===== config.mk =====
export PLATFORM = asap7
export DESIGN_NAME = imem_loader
export DESIGN_NICKNAME = d
export VERILOG_FILES = /design/src/rtl/imem_loader_pkg.sv /design/src/rtl/imem_word_packer.sv /design/src/rtl/imem_loader.sv
export SDC_FILE = /design/constraint.sdc
export NUM_CORES = 1
export LEC_CHECK = 0
export ABC_AREA = 1
export ABC_CLOCK_PERIOD_IN_PS = 970
export BUFFER_PORTS_ARGS = -buffer_cell BUFx2_ASAP7_75t_R
export CAP_MARGIN = 20
export CORE_MARGIN = 3
export CORE_UTILIZATION = 60
export CORNER = TC
export CTS_CLUSTER_DIAMETER = 15
export DETAILED_ROUTE_END_ITERATION = 10
export PLACE_DENSITY = 0.93
export SYNTH_ARGS = -nofsm -noshare
export SYNTH_HDL_FRONTEND = slang
export SYNTH_SLANG_ARGS = --single-unit

===== constraint.sdc =====
# times in ps, capacitances in fF
create_clock -name SYS_clk -period 970 [get_ports SYS_clk]
set_clock_uncertainty 5 [all_clocks]
set_input_delay 48.5 -clock SYS_clk [delete_from_list [all_inputs] [get_ports SYS_clk]]
set_output_delay 48.5 -clock SYS_clk [all_outputs]
set_load 2 [all_outputs]

===== src/rtl/imem_loader_pkg.sv =====
// Shared definitions for the boot-time instruction-memory loader.
//   state_t         : loader FSM states
//   HDR_BYTES       : bytes in the length header
//   BYTES_PER_WORD  : bytes per little-endian instruction word
package imem_loader_pkg;

  localparam int unsigned BYTE_W         = 8;
  localparam int unsigned WORD_W         = 32;
  localparam int unsigned HDR_BYTES      = 2;
  localparam int unsigned BYTES_PER_WORD = 4;
  localparam int unsigned LANE_W         = $clog2(BYTES_PER_WORD);
  localparam int unsigned HDR_LEN_W      = HDR_BYTES * BYTE_W;

  typedef enum logic [2:0] {
    ST_IDLE  = 3'd0,
    ST_HDR0  = 3'd1,
    ST_HDR1  = 3'd2,
    ST_DATA  = 3'd3,
    ST_WRITE = 3'd4,
    ST_DONE  = 3'd5,
    ST_ERR   = 3'd6
  } state_t;

endpackage


===== src/rtl/imem_word_packer.sv =====
// Assembles a little-endian 32-bit word from a byte stream.
//   clk, reset     : clock, async active-high reset
//   clear          : synchronous clear of lane counter and word register
//   byte_valid     : byte_in is consumed this cycle
//   byte_in        : stream byte
//   word_out       : word register with the current byte merged into its lane
//   word_complete  : combinational, byte_valid on the last lane of a word
module imem_word_packer
  import imem_loader_pkg::*;
(
  input  logic              clk,
  input  logic              reset,
  input  logic              clear,
  input  logic              byte_valid,
  input  logic [BYTE_W-1:0] byte_in,
  output logic [WORD_W-1:0] word_out,
  output logic              word_complete
);

  logic [LANE_W-1:0] byte_cnt;
  logic [WORD_W-1:0] word_q;

  // Lane counter and byte lanes; the counter wraps after the last lane.
  always_ff @(posedge clk or posedge reset) begin
    if (reset) begin
      byte_cnt <= '0;
      word_q   <= '0;
    end else if (clear) begin
      byte_cnt <= '0;
      word_q   <= '0;
    end else if (byte_valid) begin
      for (int i = 0; i < BYTES_PER_WORD; i++) begin
        if (byte_cnt == LANE_W'(i)) word_q[i*BYTE_W +: BYTE_W] <= byte_in;
      end
      byte_cnt <= byte_cnt + LANE_W'(1);
    end
  end

  // Merge the in-flight byte so the consumer can capture the full word on
  // the same edge that accepts the last byte.
  always_comb begin
    word_out = word_q;
    for (int i = 0; i < BYTES_PER_WORD; i++) begin
      if (byte_cnt == LANE_W'(i)) word_out[i*BYTE_W +: BYTE_W] = byte_in;
    end
  end

  assign word_complete = byte_valid && (byte_cnt == LANE_W'(BYTES_PER_WORD - 1));

endmodule


===== src/rtl/imem_loader.sv =====
// Boot-time program loader: takes a length-prefixed byte stream and writes
// the assembled words sequentially into instruction memory, stalling the core
// while the load runs.
//   SYS_clk, SYS_reset      : clock, async active-high reset
//   load_start              : begin a load (honoured in IDLE, DONE, ERR)
//   in_valid/in_data/in_ready : byte stream handshake
//   wr_en/wr_addr/wr_data   : instruction-memory write port
//   cpu_stall               : load in progress
//   load_done/load_error    : status levels
//   words_loaded            : words written in the current/last load
module imem_loader
  import imem_loader_pkg::*;
#(
  parameter int unsigned DEPTH     = 1000,
  parameter int unsigned BASE_ADDR = 0,
  parameter int unsigned LEN_W     = 16
) (
  input  logic              SYS_clk,
  input  logic              SYS_reset,
  input  logic              load_start,
  input  logic              in_valid,
  input  logic [BYTE_W-1:0] in_data,
  output logic              in_ready,
  output logic              wr_en,
  output logic [WORD_W-1:0] wr_addr,
  output logic [WORD_W-1:0] wr_data,
  output logic              cpu_stall,
  output logic              load_done,
  output logic              load_error,
  output logic [LEN_W-1:0]  words_loaded
);

  localparam logic [LEN_W-1:0] MAX_LEN = LEN_W'(DEPTH - BASE_ADDR);

  state_t               state, state_next;
  logic [BYTE_W-1:0]    len_lo;
  logic [LEN_W-1:0]     len_q;
  logic [LEN_W-1:0]     word_idx;
  logic [HDR_LEN_W-1:0] hdr_len;
  logic [LEN_W-1:0]     full_len;
  logic                 xfer;
  logic                 start_ok;
  logic                 pack_valid;
  logic                 pack_clear;
  logic                 word_complete;
  logic [WORD_W-1:0]    packed_word;

  assign xfer       = in_valid & in_ready;
  assign hdr_len    = {in_data, len_lo};
  assign full_len   = LEN_W'(hdr_len);
  assign pack_valid = xfer && (state == ST_DATA);

  imem_word_packer u_packer (
    .clk           (SYS_clk),
    .reset         (SYS_reset),
    .clear         (pack_clear),
    .byte_valid    (pack_valid),
    .byte_in       (in_data),
    .word_out      (packed_word),
    .word_complete (word_complete)
  );

  // State register.
  always_ff @(posedge SYS_clk or posedge SYS_reset) begin
    if (SYS_reset) state <= ST_IDLE;
    else           state <= state_next;
  end

  // Next-state logic and per-cycle controls.
  always_comb begin
    state_next = state;
    start_ok   = 1'b0;
    pack_clear = 1'b0;
    case (state)
      ST_IDLE, ST_DONE, ST_ERR: begin
        if (load_start) begin
          state_next = ST_HDR0;
          start_ok   = 1'b1;
        end
      end
      ST_HDR0: begin
        if (xfer) state_next = ST_HDR1;
      end
      ST_HDR1: begin
        if (xfer) begin
          pack_clear = 1'b1;
          if (full_len == '0)          state_next = ST_DONE;
          else if (full_len > MAX_LEN) state_next = ST_ERR;
          else                         state_next = ST_DATA;
        end
      end
      ST_DATA: begin
        if (word_complete) state_next = ST_WRITE;
      end
      ST_WRITE: begin
        // word_idx was advanced on entry, so it now counts words written.
        state_next = (word_idx == len_q) ? ST_DONE : ST_DATA;
      end
      default: state_next = ST_IDLE;
    endcase
  end

  // Length header, word index and write-port payload.
  always_ff @(posedge SYS_clk or posedge SYS_reset) begin
    if (SYS_reset) begin
      len_lo       <= '0;
      len_q        <= '0;
      word_idx     <= '0;
      words_loaded <= '0;
      wr_addr      <= '0;
      wr_data      <= '0;
    end else begin
      if (start_ok) begin
        len_q        <= '0;
        word_idx     <= '0;
        words_loaded <= '0;
      end
      if ((state == ST_HDR0) && xfer) len_lo <= in_data;
      if ((state == ST_HDR1) && xfer) begin
        len_q    <= full_len;
        word_idx <= '0;
      end
      if ((state == ST_DATA) && word_complete) begin
        wr_addr      <= WORD_W'(BASE_ADDR) + WORD_W'(word_idx);
        wr_data      <= packed_word;
        word_idx     <= word_idx + LEN_W'(1);
        words_loaded <= word_idx + LEN_W'(1);
      end
    end
  end

  // Status and handshake outputs, registered from the upcoming state.
  always_ff @(posedge SYS_clk or posedge SYS_reset) begin
    if (SYS_reset) begin
      in_ready   <= 1'b0;
      wr_en      <= 1'b0;
      cpu_stall  <= 1'b0;
      load_done  <= 1'b0;
      load_error <= 1'b0;
    end else begin
      in_ready   <= state_next inside {ST_HDR0, ST_HDR1, ST_DATA};
      wr_en      <= (state_next == ST_WRITE);
      cpu_stall  <= state_next inside {ST_HDR0, ST_HDR1, ST_DATA, ST_WRITE};
      load_done  <= (state_next == ST_DONE);
      load_error <= (state_next == ST_ERR);
    end
  end

endmodule


======== Word-level counts from Yosys, hierarchy flattened ========
Cells that the tools add are included.
storage, ports and cells
  register bits ........................... 146
  output and inout bits ................... 85
  word-level logic and storage cells ...... 74
cells by class
  add/sub/neg operators ................... 2
  $lt $le $gt $ge ......................... 1
  eq/ne operators ......................... 16
  multiplexer cells ....................... 25
  bitwise operators ....................... 1
  reduce and logical (&&, ||, !) cells .... 15
operator list
  kind                   number
  $mux 16                5
  $mux 32                2
  $mux 8                 4
  $mux 3                 7
  $eq 3x3->1 const B     6
  $add 16x1->16 const B  1
  $eq 16x16->1           1
  $gt 16x10->1 const B   1
  $logic_not 16->1       1
  $pmux 3 s5             1
  $eq 3x2->1 const B     4
  $eq 3x1->1 const B     2
  $reduce_bool 2->1      3
  $reduce_bool 3->1      2
  $logic_and 1x1->1      5
  $eq 2x2->1 const B     2
  $mux 1                 4
  $mux 2                 2
  $reduce_bool 4->1      1
  $logic_not 3->1        1
  $reduce_or 3->1        1
  $add 2x1->2 const B    1
  $eq 2x1->1 const B     1
  $logic_not 2->1        1
  $and 1x1->1            1

======== Depth between registers and ports, before layout ========
Gate-level depths: netlist of the first run.
  depth in word-level cells ............... 7
  mapped depth ............................ 11
  depth with buffers taken out ............ 10

======== Hierarchy ========
A second synthesis of the first run with hierarchy kept.
unflattened totals
  cell total of the unflattened synthesis .. 865
  area, all modules ....................... 121.233 sq um
by module, submodules not included
  module            instances  cells an instance  area each (sq um)  sequential area each (sq um)
  imem_loader       1          619                87.174             42.457
  imem_word_packer  1          246                34.059             12.889

======== Least setup slack after synthesis of the first run ========
OpenSTA, ideal clock, no wires.
  path type ............................... reg2reg
  from .................................... reg state[1]
  to ...................................... reg word_idx[5]
  setup time .............................. 27.8 ps
  arrival time ............................ 267.9 ps
  required time ........................... 937.2 ps
  setup slack ............................. 669.2 ps
  stages on the path, launching flop included .. 11
  path buffers ............................ 3
  cells stage by stage .................... DFFASRHQNx1 > INVx2 > AND3x1 > BUFx6f > INVx3 > NOR2x2 > BUFx6f > BUFx3 > NAND2x1 > AO21x1 > OAI21x1
on the way
  word-level cells in the longest chain between the ends .. 5
  elaborated cells between the ends (all ways) .. 14
  those cells by class .................... 4 x eq/ne; 3 x mux; 7 x reduce/logical
ends and longest elaborated chain
  element                                                             RTL line            RTL
  from (decl)                                                         imem_loader.sv:35   state_t state, state_next;
  from (signal assigned)                                              imem_loader.sv:66   else state <= state_next;
  parallel branches: the longest is 5 deep, another holds $eq 3x3->1  --
  to (signal assigned)                                                imem_loader.sv:126  word_idx <= word_idx + LEN_W'(1);
  to (decl)                                                           imem_loader.sv:38   logic [LEN_W-1:0] word_idx;
Several ways; the timed one is not identified.
A chain may end at the register's enable or synchronous reset.

======== Final worst setup path of the first run ========
  from .................................... reg state[1]
  to ...................................... reg word_idx[8]
Same word-level chain as after synthesis.

==> impl_metrics.ini, run 1 <==
[clock_network]
clock_latency_ps = 84
h-tree-depth = 4
clock-sinks = 138
post-cts-setup-buffers = 0
cts_tree = done
path_clk_slew_ps = 14
cts.path.max_buffers = 2
cts_buffers = 17
clockRootBuffer = BUFx4

[floorplanning]
fp.dieW_um = 19.08
initial_core_util = 0.6212
rows = 47
die_h_um = 19.08
core_area_um2 = 165.1
die_area_um2 = 363.9
num_io_pins = 97

[setup_path]
criticalPathCategory = flop to flop
slowest_stage = AND3x1
worstSetupEndpointType = flop
cp_max_fo = 28
r2r_setup_slack_ps = 438
crit_chain = INVx2, AND3x1, INVx3, NOR2x2, INVx2, NAND2x2, INVx3, AO21x2
crit_path_max_incr_delay_ps = 102
start_kind = flop
reg2reg_depth = 8
critical_path_required_ps = 1040
worstPathArrival_ps = 602

[synth]
avgSynthCellArea_um2 = 0.1417
synth_top_area_frac = 0.5099
synth_area_leader_cell = DFFASRHQNx1
synth_compound_area_frac = 0.1751
synth_cell_type_count = 36
synth_comb_area_leader = simple AND/OR/NAND/NOR gates
synth_adder_area_share = 0
yosys-top-cells-area = DFFASRHQNx1, AO21x1, NOR2x1
yosysSeqAreaShare = 0.5099
yosysWarningCount = 1
synthCells = 724
synth_area_um2 = 102.6
synth_xor_area_frac = 0.02501
ys_ff_latch = 138
synth-simple-area-share = 0.1796

[detailed_routing]
firstDrtPassIters = 4
initialDrtViolationCount = 178
ant_nets = 0
drt-wirelength-per-cell_um = 2.012
drc_errors = 0
wirelength_mm = 2.095
via_count = 6914
vias_per_cell = 6.642

[global_route]
grt_use_total = 0.07030
grt.overflow.total = 0
grt_max_degree = 72
grt_pass1_vias = 6284
grt_pass1_wl_mm = 3.296

[pwr]
internal-power_uw = 456.4
p_per_area_nw_per_um2 = 6065
switching_share = 0.3714
power_uw = 726.1
cellLeakagePower_nw = 80.25
switchingPower_uw = 269.7
p_clk_frac = 0.238
seqPwrFrac = 0.361
power_frac_comb = 0.401
ir_drop_mv = 2.360

[place]
place_area_um2 = 113.6
gp_congestion = 0.5603
dp.cells = 1001
numPortBuffers = 80
hpwl_mm = 1.503
place_ws_ps = 450.3

[sta]
setup_viol = 0
final_hold_viol_count = 0
worst_pin_slew_ps = 259.2
slew_headroom = 0.1899
fin_ws_ps = 438.1
period_minus_slack_ps = 531.9
whs_ps = 6.164
max_clock_freq_ghz = 1.880
rsz0062_at_grt = false
fin_setup_tns_ps = 0
finalMaxSlewViolations = 0
final.period_utilization = 0.5483

[finish]
finalNetCount = 947
drive_above_1_share = 0.2112
post-route-util = 0.7250
final-instance-count-excl-fill = 1041
final_cell_mix = INVx1, DFFASRHQNx1, TIEHIx1
num_antenna_cells = 0
area_growth_pct = 16.71
design_area_um2 = 119.7
fillCellCount = 758
final_common_cell = INVx1

[flow_run]
drv_cap = 0

[worst_hold_path]
hold_path_class = input port to async pin

[status]
status = finished clean
[flip-flops by register name (all words and copies together) (netlist names)]
name and flops:
cpu_stall 1, in_ready 1, len_lo 8, len_q 16, load_done 1, load_error 1
state 3, u_packer.byte_cnt 2, u_packer.word_q 24, word_idx 16, words_loaded 16, wr_addr 16
wr_data 32, wr_en 1
[power groups by stage]
| stage | Combinational [mW] | Clock [mW] | Sequential, mW |
|---|---|---|---|
| 3_5_place_dp | 0.290 | 0 | 0.265 |
| 4_1_cts | 0.293 | 0.173 | 0.262 |
| 3_3_place_gp | 0.286 | 0 | 0.264 |
| 6_report | 0.291 | 0.173 | 0.262 |
| 5_1_grt | 0.308 | 0.178 | 0.266 |
| 2_1_floorplan | 0.251 | 0 | 0.258 |
[layer usage]
layer | routed length (µm) | GRT usage
M2 | 644 | 0.1477
M3 | 1075 | 0.1463
M4 | 296 | 0.02577
M5 | 79 | 0.02157
M6 | 0 | 0
M7 | 0 | 0
[Yosys cell counts]
cell / instances
TIELOx1: 1
BUFx6f: 5
AND2x2: 17
TIEHIx1: 1
INVx1: 144
OR5x1: 1
OA211x2: 1
BUFx2: 36
OAI21x1: 26
NAND2x1: 36
NAND3x1: 2
DFFASRHQNx1: 138
AND3x1: 19
OR3x1: 4
AOI211x1: 1
AO32x1: 41
BUFx12f: 1
AND2x4: 2
NAND2x2: 7
OR2x2: 1
XNOR2x2: 16
BUFx3: 9
NAND3x2: 2
OA21x2: 9
NOR2x2: 6
NOR3x1: 1
AND3x2: 1
NOR2x1: 85
INVx2: 4
AND4x1: 2
AOI21x1: 3
INVx3: 4
OAI22x1: 2
AO21x1: 89
AO21x2: 5
NOR3x2: 2
[what timing repair did]
item	4_1_cts	5_1_grt
hold buffers	9	0
resized for setup	0	0
endpoints found under the hold margin	64	0
[cell type report]
class / instances / area, µm² / share of cell area
clock buffer: 28 / 5.205 / 0.04347
clock inverter: 3 / 0.2479 / 0.002070
inverter: 152 / 6.867 / 0.05736
multi-input combinational: 381 / 38.96 / 0.3254
sequential: 138 / 52.31 / 0.4369
tap: 94 / 2.741 / 0.02289
tie: 154 / 6.736 / 0.05626
timing repair buffer: 91 / 6.663 / 0.05565
[logic make-up after synthesis]
family          after synthesis
simple gates                188
flops                       138
xor+xnor                     16
compound gates              177
buf+inv                     203
other cells                   2
[worst paths after layout]
check / start / endpoint
worst min-delay path: SYS_reset / wr_addr[5]
worst max register to register: state[1] / word_idx[8]
worst min register to register: words_loaded[3] / words_loaded[3]
worst max-delay path: state[1] / word_idx[8]
min in group SYS_clk: in_data[1] / len_lo[1]
max in group asynchronous: SYS_reset / len_lo[7]
[worst max-delay path, delay by kind of cell (launching register included)]
kind / cells / cell delay, ps
DFF: 1 / 87
buffers and inverters: 4 / 156
and+or+nand+nor: 3 / 218
AOI/OAI and AO/OA: 1 / 36
Note: power is estimated with default switching activity, not from simulation.
==> inputs of run 2 (changes only) <==
Settings changed: ABC_CLOCK_PERIOD_IN_PS 970 to 480, CORE_UTILIZATION 60 to 53, PLACE_DENSITY 0.93 to 0.88.
Clock period 970 ps to 480 ps, I/O delays scaled along.
==> run 2 against run 1 <==
Non-clock buffer count up 14. Final cell count rose by 1.7%. Highest routed layer unchanged. Count of clock-buffer cells in the layout is 3 lower. Largest cell class unchanged. Largest power group unchanged.
==> impl_metrics.ini, run 2 (same netlist as run 1, synthesis figures left out) <==
[global_route]
grt_use_total = 0.06476
grt.overflow.total = 0
grt_pass1_vias = 6366
grt_pass1_wl_mm = 3.310
grt_max_degree = 89

[status]
status = finished clean

[sta]
rsz0062_at_grt = false
setup_viol = 0
worst_pin_slew_ps = 224.4
finalMaxSlewViolations = 0
slew_headroom = 0.2988
final.period_utilization = 0.7528
period_minus_slack_ps = 361.3
fin_setup_tns_ps = 0
fin_ws_ps = 118.7
final_hold_viol_count = 0
whs_ps = 4.669
max_clock_freq_ghz = 2.768

[finish]
final_cell_mix = INVx1, DFFASRHQNx1, TIEHIx1
multi_input_area_um2 = 38.96
regMostFlops = wr_data
area_growth_pct = 17.74
final-instance-count-excl-fill = 1059
final_common_cell = INVx1
regArea_um2 = 52.31
fillCellCount = 939
largest_registers = wr_data x32, u_packer.word_q x24
drive_above_1_share = 0.2211
largest_reg_flops = 32
num_antenna_cells = 0
finalNetCount = 961

[floorplanning]
initial_core_util = 0.5475
num_io_pins = 97
die_h_um = 19.91
die_area_um2 = 396.5
rows = 50
fp.dieW_um = 19.91
core_area_um2 = 187.4

[detailed_routing]
initialDrtViolationCount = 241
wirelength_mm = 2.094
vias_per_cell = 6.543
via_count = 6929
ant_nets = 0
drc_errors = 0
firstDrtPassIters = 4
drt-wirelength-per-cell_um = 1.977

[clock_network]
clock-sinks = 138
clock_latency_ps = 84
ctsResizeCount = 0
clockRootBuffer = BUFx4
cts_buffers = 17
cts_tree = done
path_clk_slew_ps = 15
cts.path.max_buffers = 2
h-tree-depth = 4

[pwr]
power_mw = 1.457
ir_drop_mv = 3.764
p_per_area_nw_per_um2 = 12060
cellLeakagePower_nw = 81.55

[setup_path]
crit_path_max_incr_delay_ps = 96
crit_chain = NOR2x1, NAND2x1, NOR2x2, NOR2x1, INVx1, OAI22x1
worstSetupEndpointType = flop
reg2reg_depth = 6
rr_startpoint = u_packer.byte_cnt[0]
crit_path_frequent_cell = NOR2x1
cp_max_fo = 12
r2r_setup_slack_ps = 119
slowest_stage = DFFASRHQNx1
start_kind = flop
critical_path_required_ps = 535
critical_path.top_delay_family = simple AND/OR/NAND/NOR gates
criticalPathCategory = flop to flop
critical_path_buf_inv_count = 1
reg2reg_to = words_loaded[10]
worstPathArrival_ps = 416

[place]
place_ws_ps = 115.6
dp.cells = 1011
gp_congestion = 0.5580
hpwl_mm = 1.492
numPortBuffers = 80

[worst_hold_path]
hold_path_class = input port to async pin

[flow_run]
drv_cap = 0
[run 2: changes by cell type in the layout (fill, tap and decap cells not counted)]
cell    previous run  this run
BUFx6f             0         2
INVx3              5         6
BUFx8              5         2
BUFx10            20        21
BUFx3              2         4
BUFx2             91       100
[run 2: worst max path at each step]
| stage | slack, ps | start | depth (start not counted) | to |
|---|---|---|---|---|
| 5_1_grt | 99 | in_ready | 9 | load_done |
| 4_1_cts | 114 | in_ready | 9 | load_done |
| 2_1_floorplan | 78 | SYS_reset | 1 | cpu_stall |
| 3_5_place_dp | 116 | in_ready | 9 | load_done |
| 3_3_place_gp | 124 | in_ready | 9 | load_done |
| 6_report | 119 | u_packer.byte_cnt[0] | 6 | words_loaded[10] |
[run 2: cell type report]
| cell class | instances | area share |
|---|---|---|
| Inverter | 152 | 0.05686 |
| Clock buffer | 25 | 0.03984 |
| Tie cell | 154 | 0.05577 |
| Sequential cell | 138 | 0.4331 |
| Multi-Input combinational cell | 381 | 0.3225 |
| Tap cell | 100 | 0.02414 |
| Timing Repair Buffer | 105 | 0.06507 |
| Clock inverter | 4 | 0.002656 |
[run 2: power breakdown]
part | switching, mW | leakage [nW] | total, mW | internal [mW]
registers | 0.0862 | 22.3 | 0.531 | 0.444
clock network | 0.128 | 7.47 | 0.336 | 0.208
logic | 0.330 | 51.8 | 0.590 | 0.260
total | 0.545 | 81.6 | 1.46 | 0.912
[run 2: metal layers]
layer  up-vias  GRT usage  routed length, µm
M1        2569          -                  -
M2        3698     0.1398                683
M3         574     0.1284               1011
M4          88    0.02465                297
M5           0    0.02341                102
M6           0          0                  0
M7           -          0                  0
[run 2: worst register-to-register path, stage delays in order (launching register included)]
cell and delay (ps):
DFFASRHQNx1 96, NOR2x1 34, NAND2x1 32, NOR2x2 28
NOR2x1 60, INVx1 57, OAI22x1 26
[run 2: what timing repair did]
action,in CTS,in global routing
setup buffers,0,0
endpoints found under the hold margin,136,0
hold buffers,19,0
[run 2: through the flow]
step,area [µm²],util
final,120.8,0.6447
after global routing,120.8,0.6447
after CTS,120.8,0.6447
after detailed placement,114.3,0.6099
after global placement,114.3,0.6099
after floorplan,109.2,-
==> inputs of run 3 (changes only) <==
Settings changed: ABC_CLOCK_PERIOD_IN_PS 480 to 320.
Clock period 480 ps to 320 ps, I/O delays scaled along.
==> run 3 against run 2 <==
Die area stayed put. Combinational power up 58%. Sequential share of layout area is 1.2 points lower. Maximum frequency grew 17%. Count of clock-buffer cells in the layout fell by 3. Core utilization rose by 1.8 points. First-iteration DRC count shrank 31%. Sequential power increased by 48%.
==> impl_metrics.ini, run 3 (same netlist as run 1, synthesis figures left out) <==
[finish]
area_growth_pct = 20.95
largest_reg_flops = 32
post-route-util = 0.6623
regMostFlops = wr_data
largest_registers = wr_data x32, u_packer.word_q x24
final_cell_mix = INVx1, DFFASRHQNx1, TIEHIx1
num_antenna_cells = 0
final-instance-count-excl-fill = 1095
final_common_cell = INVx1
drive_above_1_share = 0.2503
finalNetCount = 994

[sta]
final.period_utilization = 0.9639
worst_pin_slew_ps = 201.9
period_minus_slack_ps = 308.5
fin_setup_tns_ps = 0
finalMaxSlewViolations = 0
setup_viol = 0
max_clock_freq_ghz = 3.242
final_hold_viol_count = 0
fin_ws_ps = 11.55
slew_headroom = 0.3690
rsz0062_at_grt = false

[setup_path]
reg2reg_depth = 8
criticalPathCategory = flop to flop
worstSetupEndpointType = flop
critical_path_required_ps = 392
reg2reg_to = len_lo[1]
cp_max_fo = 22
start_kind = flop
rr_startpoint = in_ready
r2r_setup_slack_ps = 12
crit_end = len_lo[1]
worstPathArrival_ps = 381
crit_start = in_ready

[clock_network]
h-tree-depth = 4
clock_latency_ps = 87
clock-sinks = 138
cts.path.max_buffers = 2
post-cts-setup-buffers = 0
path_clk_slew_ps = 16
clockRootBuffer = BUFx4
cts_tree = done
cts_buffers = 17

[floorplanning]
fp.dieW_um = 19.91
num_io_pins = 97
initial_core_util = 0.5475
die_area_um2 = 396.5
die_h_um = 19.91
core_area_um2 = 187.4
rows = 50

[pwr]
cellLeakagePower_nw = 86.27
ir_drop_mv = 5.684
p_per_area_nw_per_um2 = 18020
power_mw = 2.236

[place]
dp.cells = 1028
place_ws_ps = 13.38
gp_congestion = 0.5472
numPortBuffers = 80
hpwl_mm = 1.573

[flow_run]
drv_cap = 0

[detailed_routing]
vias_per_cell = 6.519
firstDrtPassIters = 3
drc_errors = 0
drt-wirelength-per-cell_um = 2.045
via_count = 7138
initialDrtViolationCount = 167
wirelength_mm = 2.239
ant_nets = 0

[worst_hold_path]
hold_path_class = input port to async pin

[global_route]
grt_max_degree = 53
grt_pass1_vias = 6596
grt.overflow.total = 0
grt_use_total = 0.06882
grt_pass1_wl_mm = 3.471

[status]
status = finished clean
[run 3: cell types whose count changed in the layout (fill, tap and decap cells not counted)]
cell / before / now
BUFx2: 100 / 115
BUFx3: 4 / 18
INVx4: 3 / 7
BUFx6f: 2 / 4
INVx3: 6 / 4
INVx5: 0 / 2
AND3x1: 19 / 18
AND3x2: 1 / 2
BUFx8: 2 / 1
CKINVDCx5p33: 0 / 1
INVx6: 0 / 1
[run 3: final cells by class]
| class | count | area, µm² |
|---|---|---|
| clock buffer | 22 | 4.359 |
| clock inverter | 10 | 1.152 |
| fill | 879 | 63.28 |
| inverter | 152 | 6.882 |
| multi-input combinational | 381 | 38.97 |
| sequential | 138 | 52.31 |
| tap | 100 | 2.916 |
| tie | 154 | 6.736 |
| timing repair buffer | 138 | 10.75 |
[run 3: worst min-delay path by stage]
| stage | from | to | depth (start not counted) |
|---|---|---|---|
| final | SYS_reset | word_idx[8] | 6 |
| after global routing | SYS_reset | u_packer.word_q[5] | 6 |
| after CTS | load_start | state[2] | 6 |
| after detailed placement | SYS_reset | words_loaded[2] | 2 |
| after global placement | SYS_reset | wr_addr[5] | 2 |
| after floorplan | in_data[2] | len_lo[2] | 1 |
[run 3: what timing repair did]
action,CTS,global route
endpoints found under the hold margin,110,2
hold buffers,33,2
endpoints found under the setup margin,0,11
resized for setup,0,2
[run 3: through the flow]
stage,instance area (µm²),hold slack (ps)
4_1_cts,123.9,0.7420
6_report,124.1,4.124
2_1_floorplan,109.2,18.90
5_1_grt,124.1,2.398
3_3_place_gp,116.0,39.37
3_5_place_dp,116.0,40.14
[run 3: per-layer routing]
layer	part of all wire	routed length, µm	global-route usage	vias to the layer above
M3	0.51	1132	0.1423	628
M7	0	0	0	-
M5	0.041	92	0.02128	0
M2	0.30	681	0.1420	3782
M4	0.15	333	0.02930	91
M6	0	0	0	0
M1	-	-	-	2637
[run 3: critical path: stages (launching register included)]
cell         delay, ps
DFFASRHQNx1         64
INVx3               12
AND2x4              21
BUFx3               35
AND4x1              52
BUFx3               44
NOR2x1              16
AO21x1              24
BUFx2               19
[run 3: where the power goes]
part           switching (mW)  internal, mW  total, mW
sequential              0.121         0.666      0.786
combinational           0.516         0.418      0.935
clock                   0.217         0.297      0.515
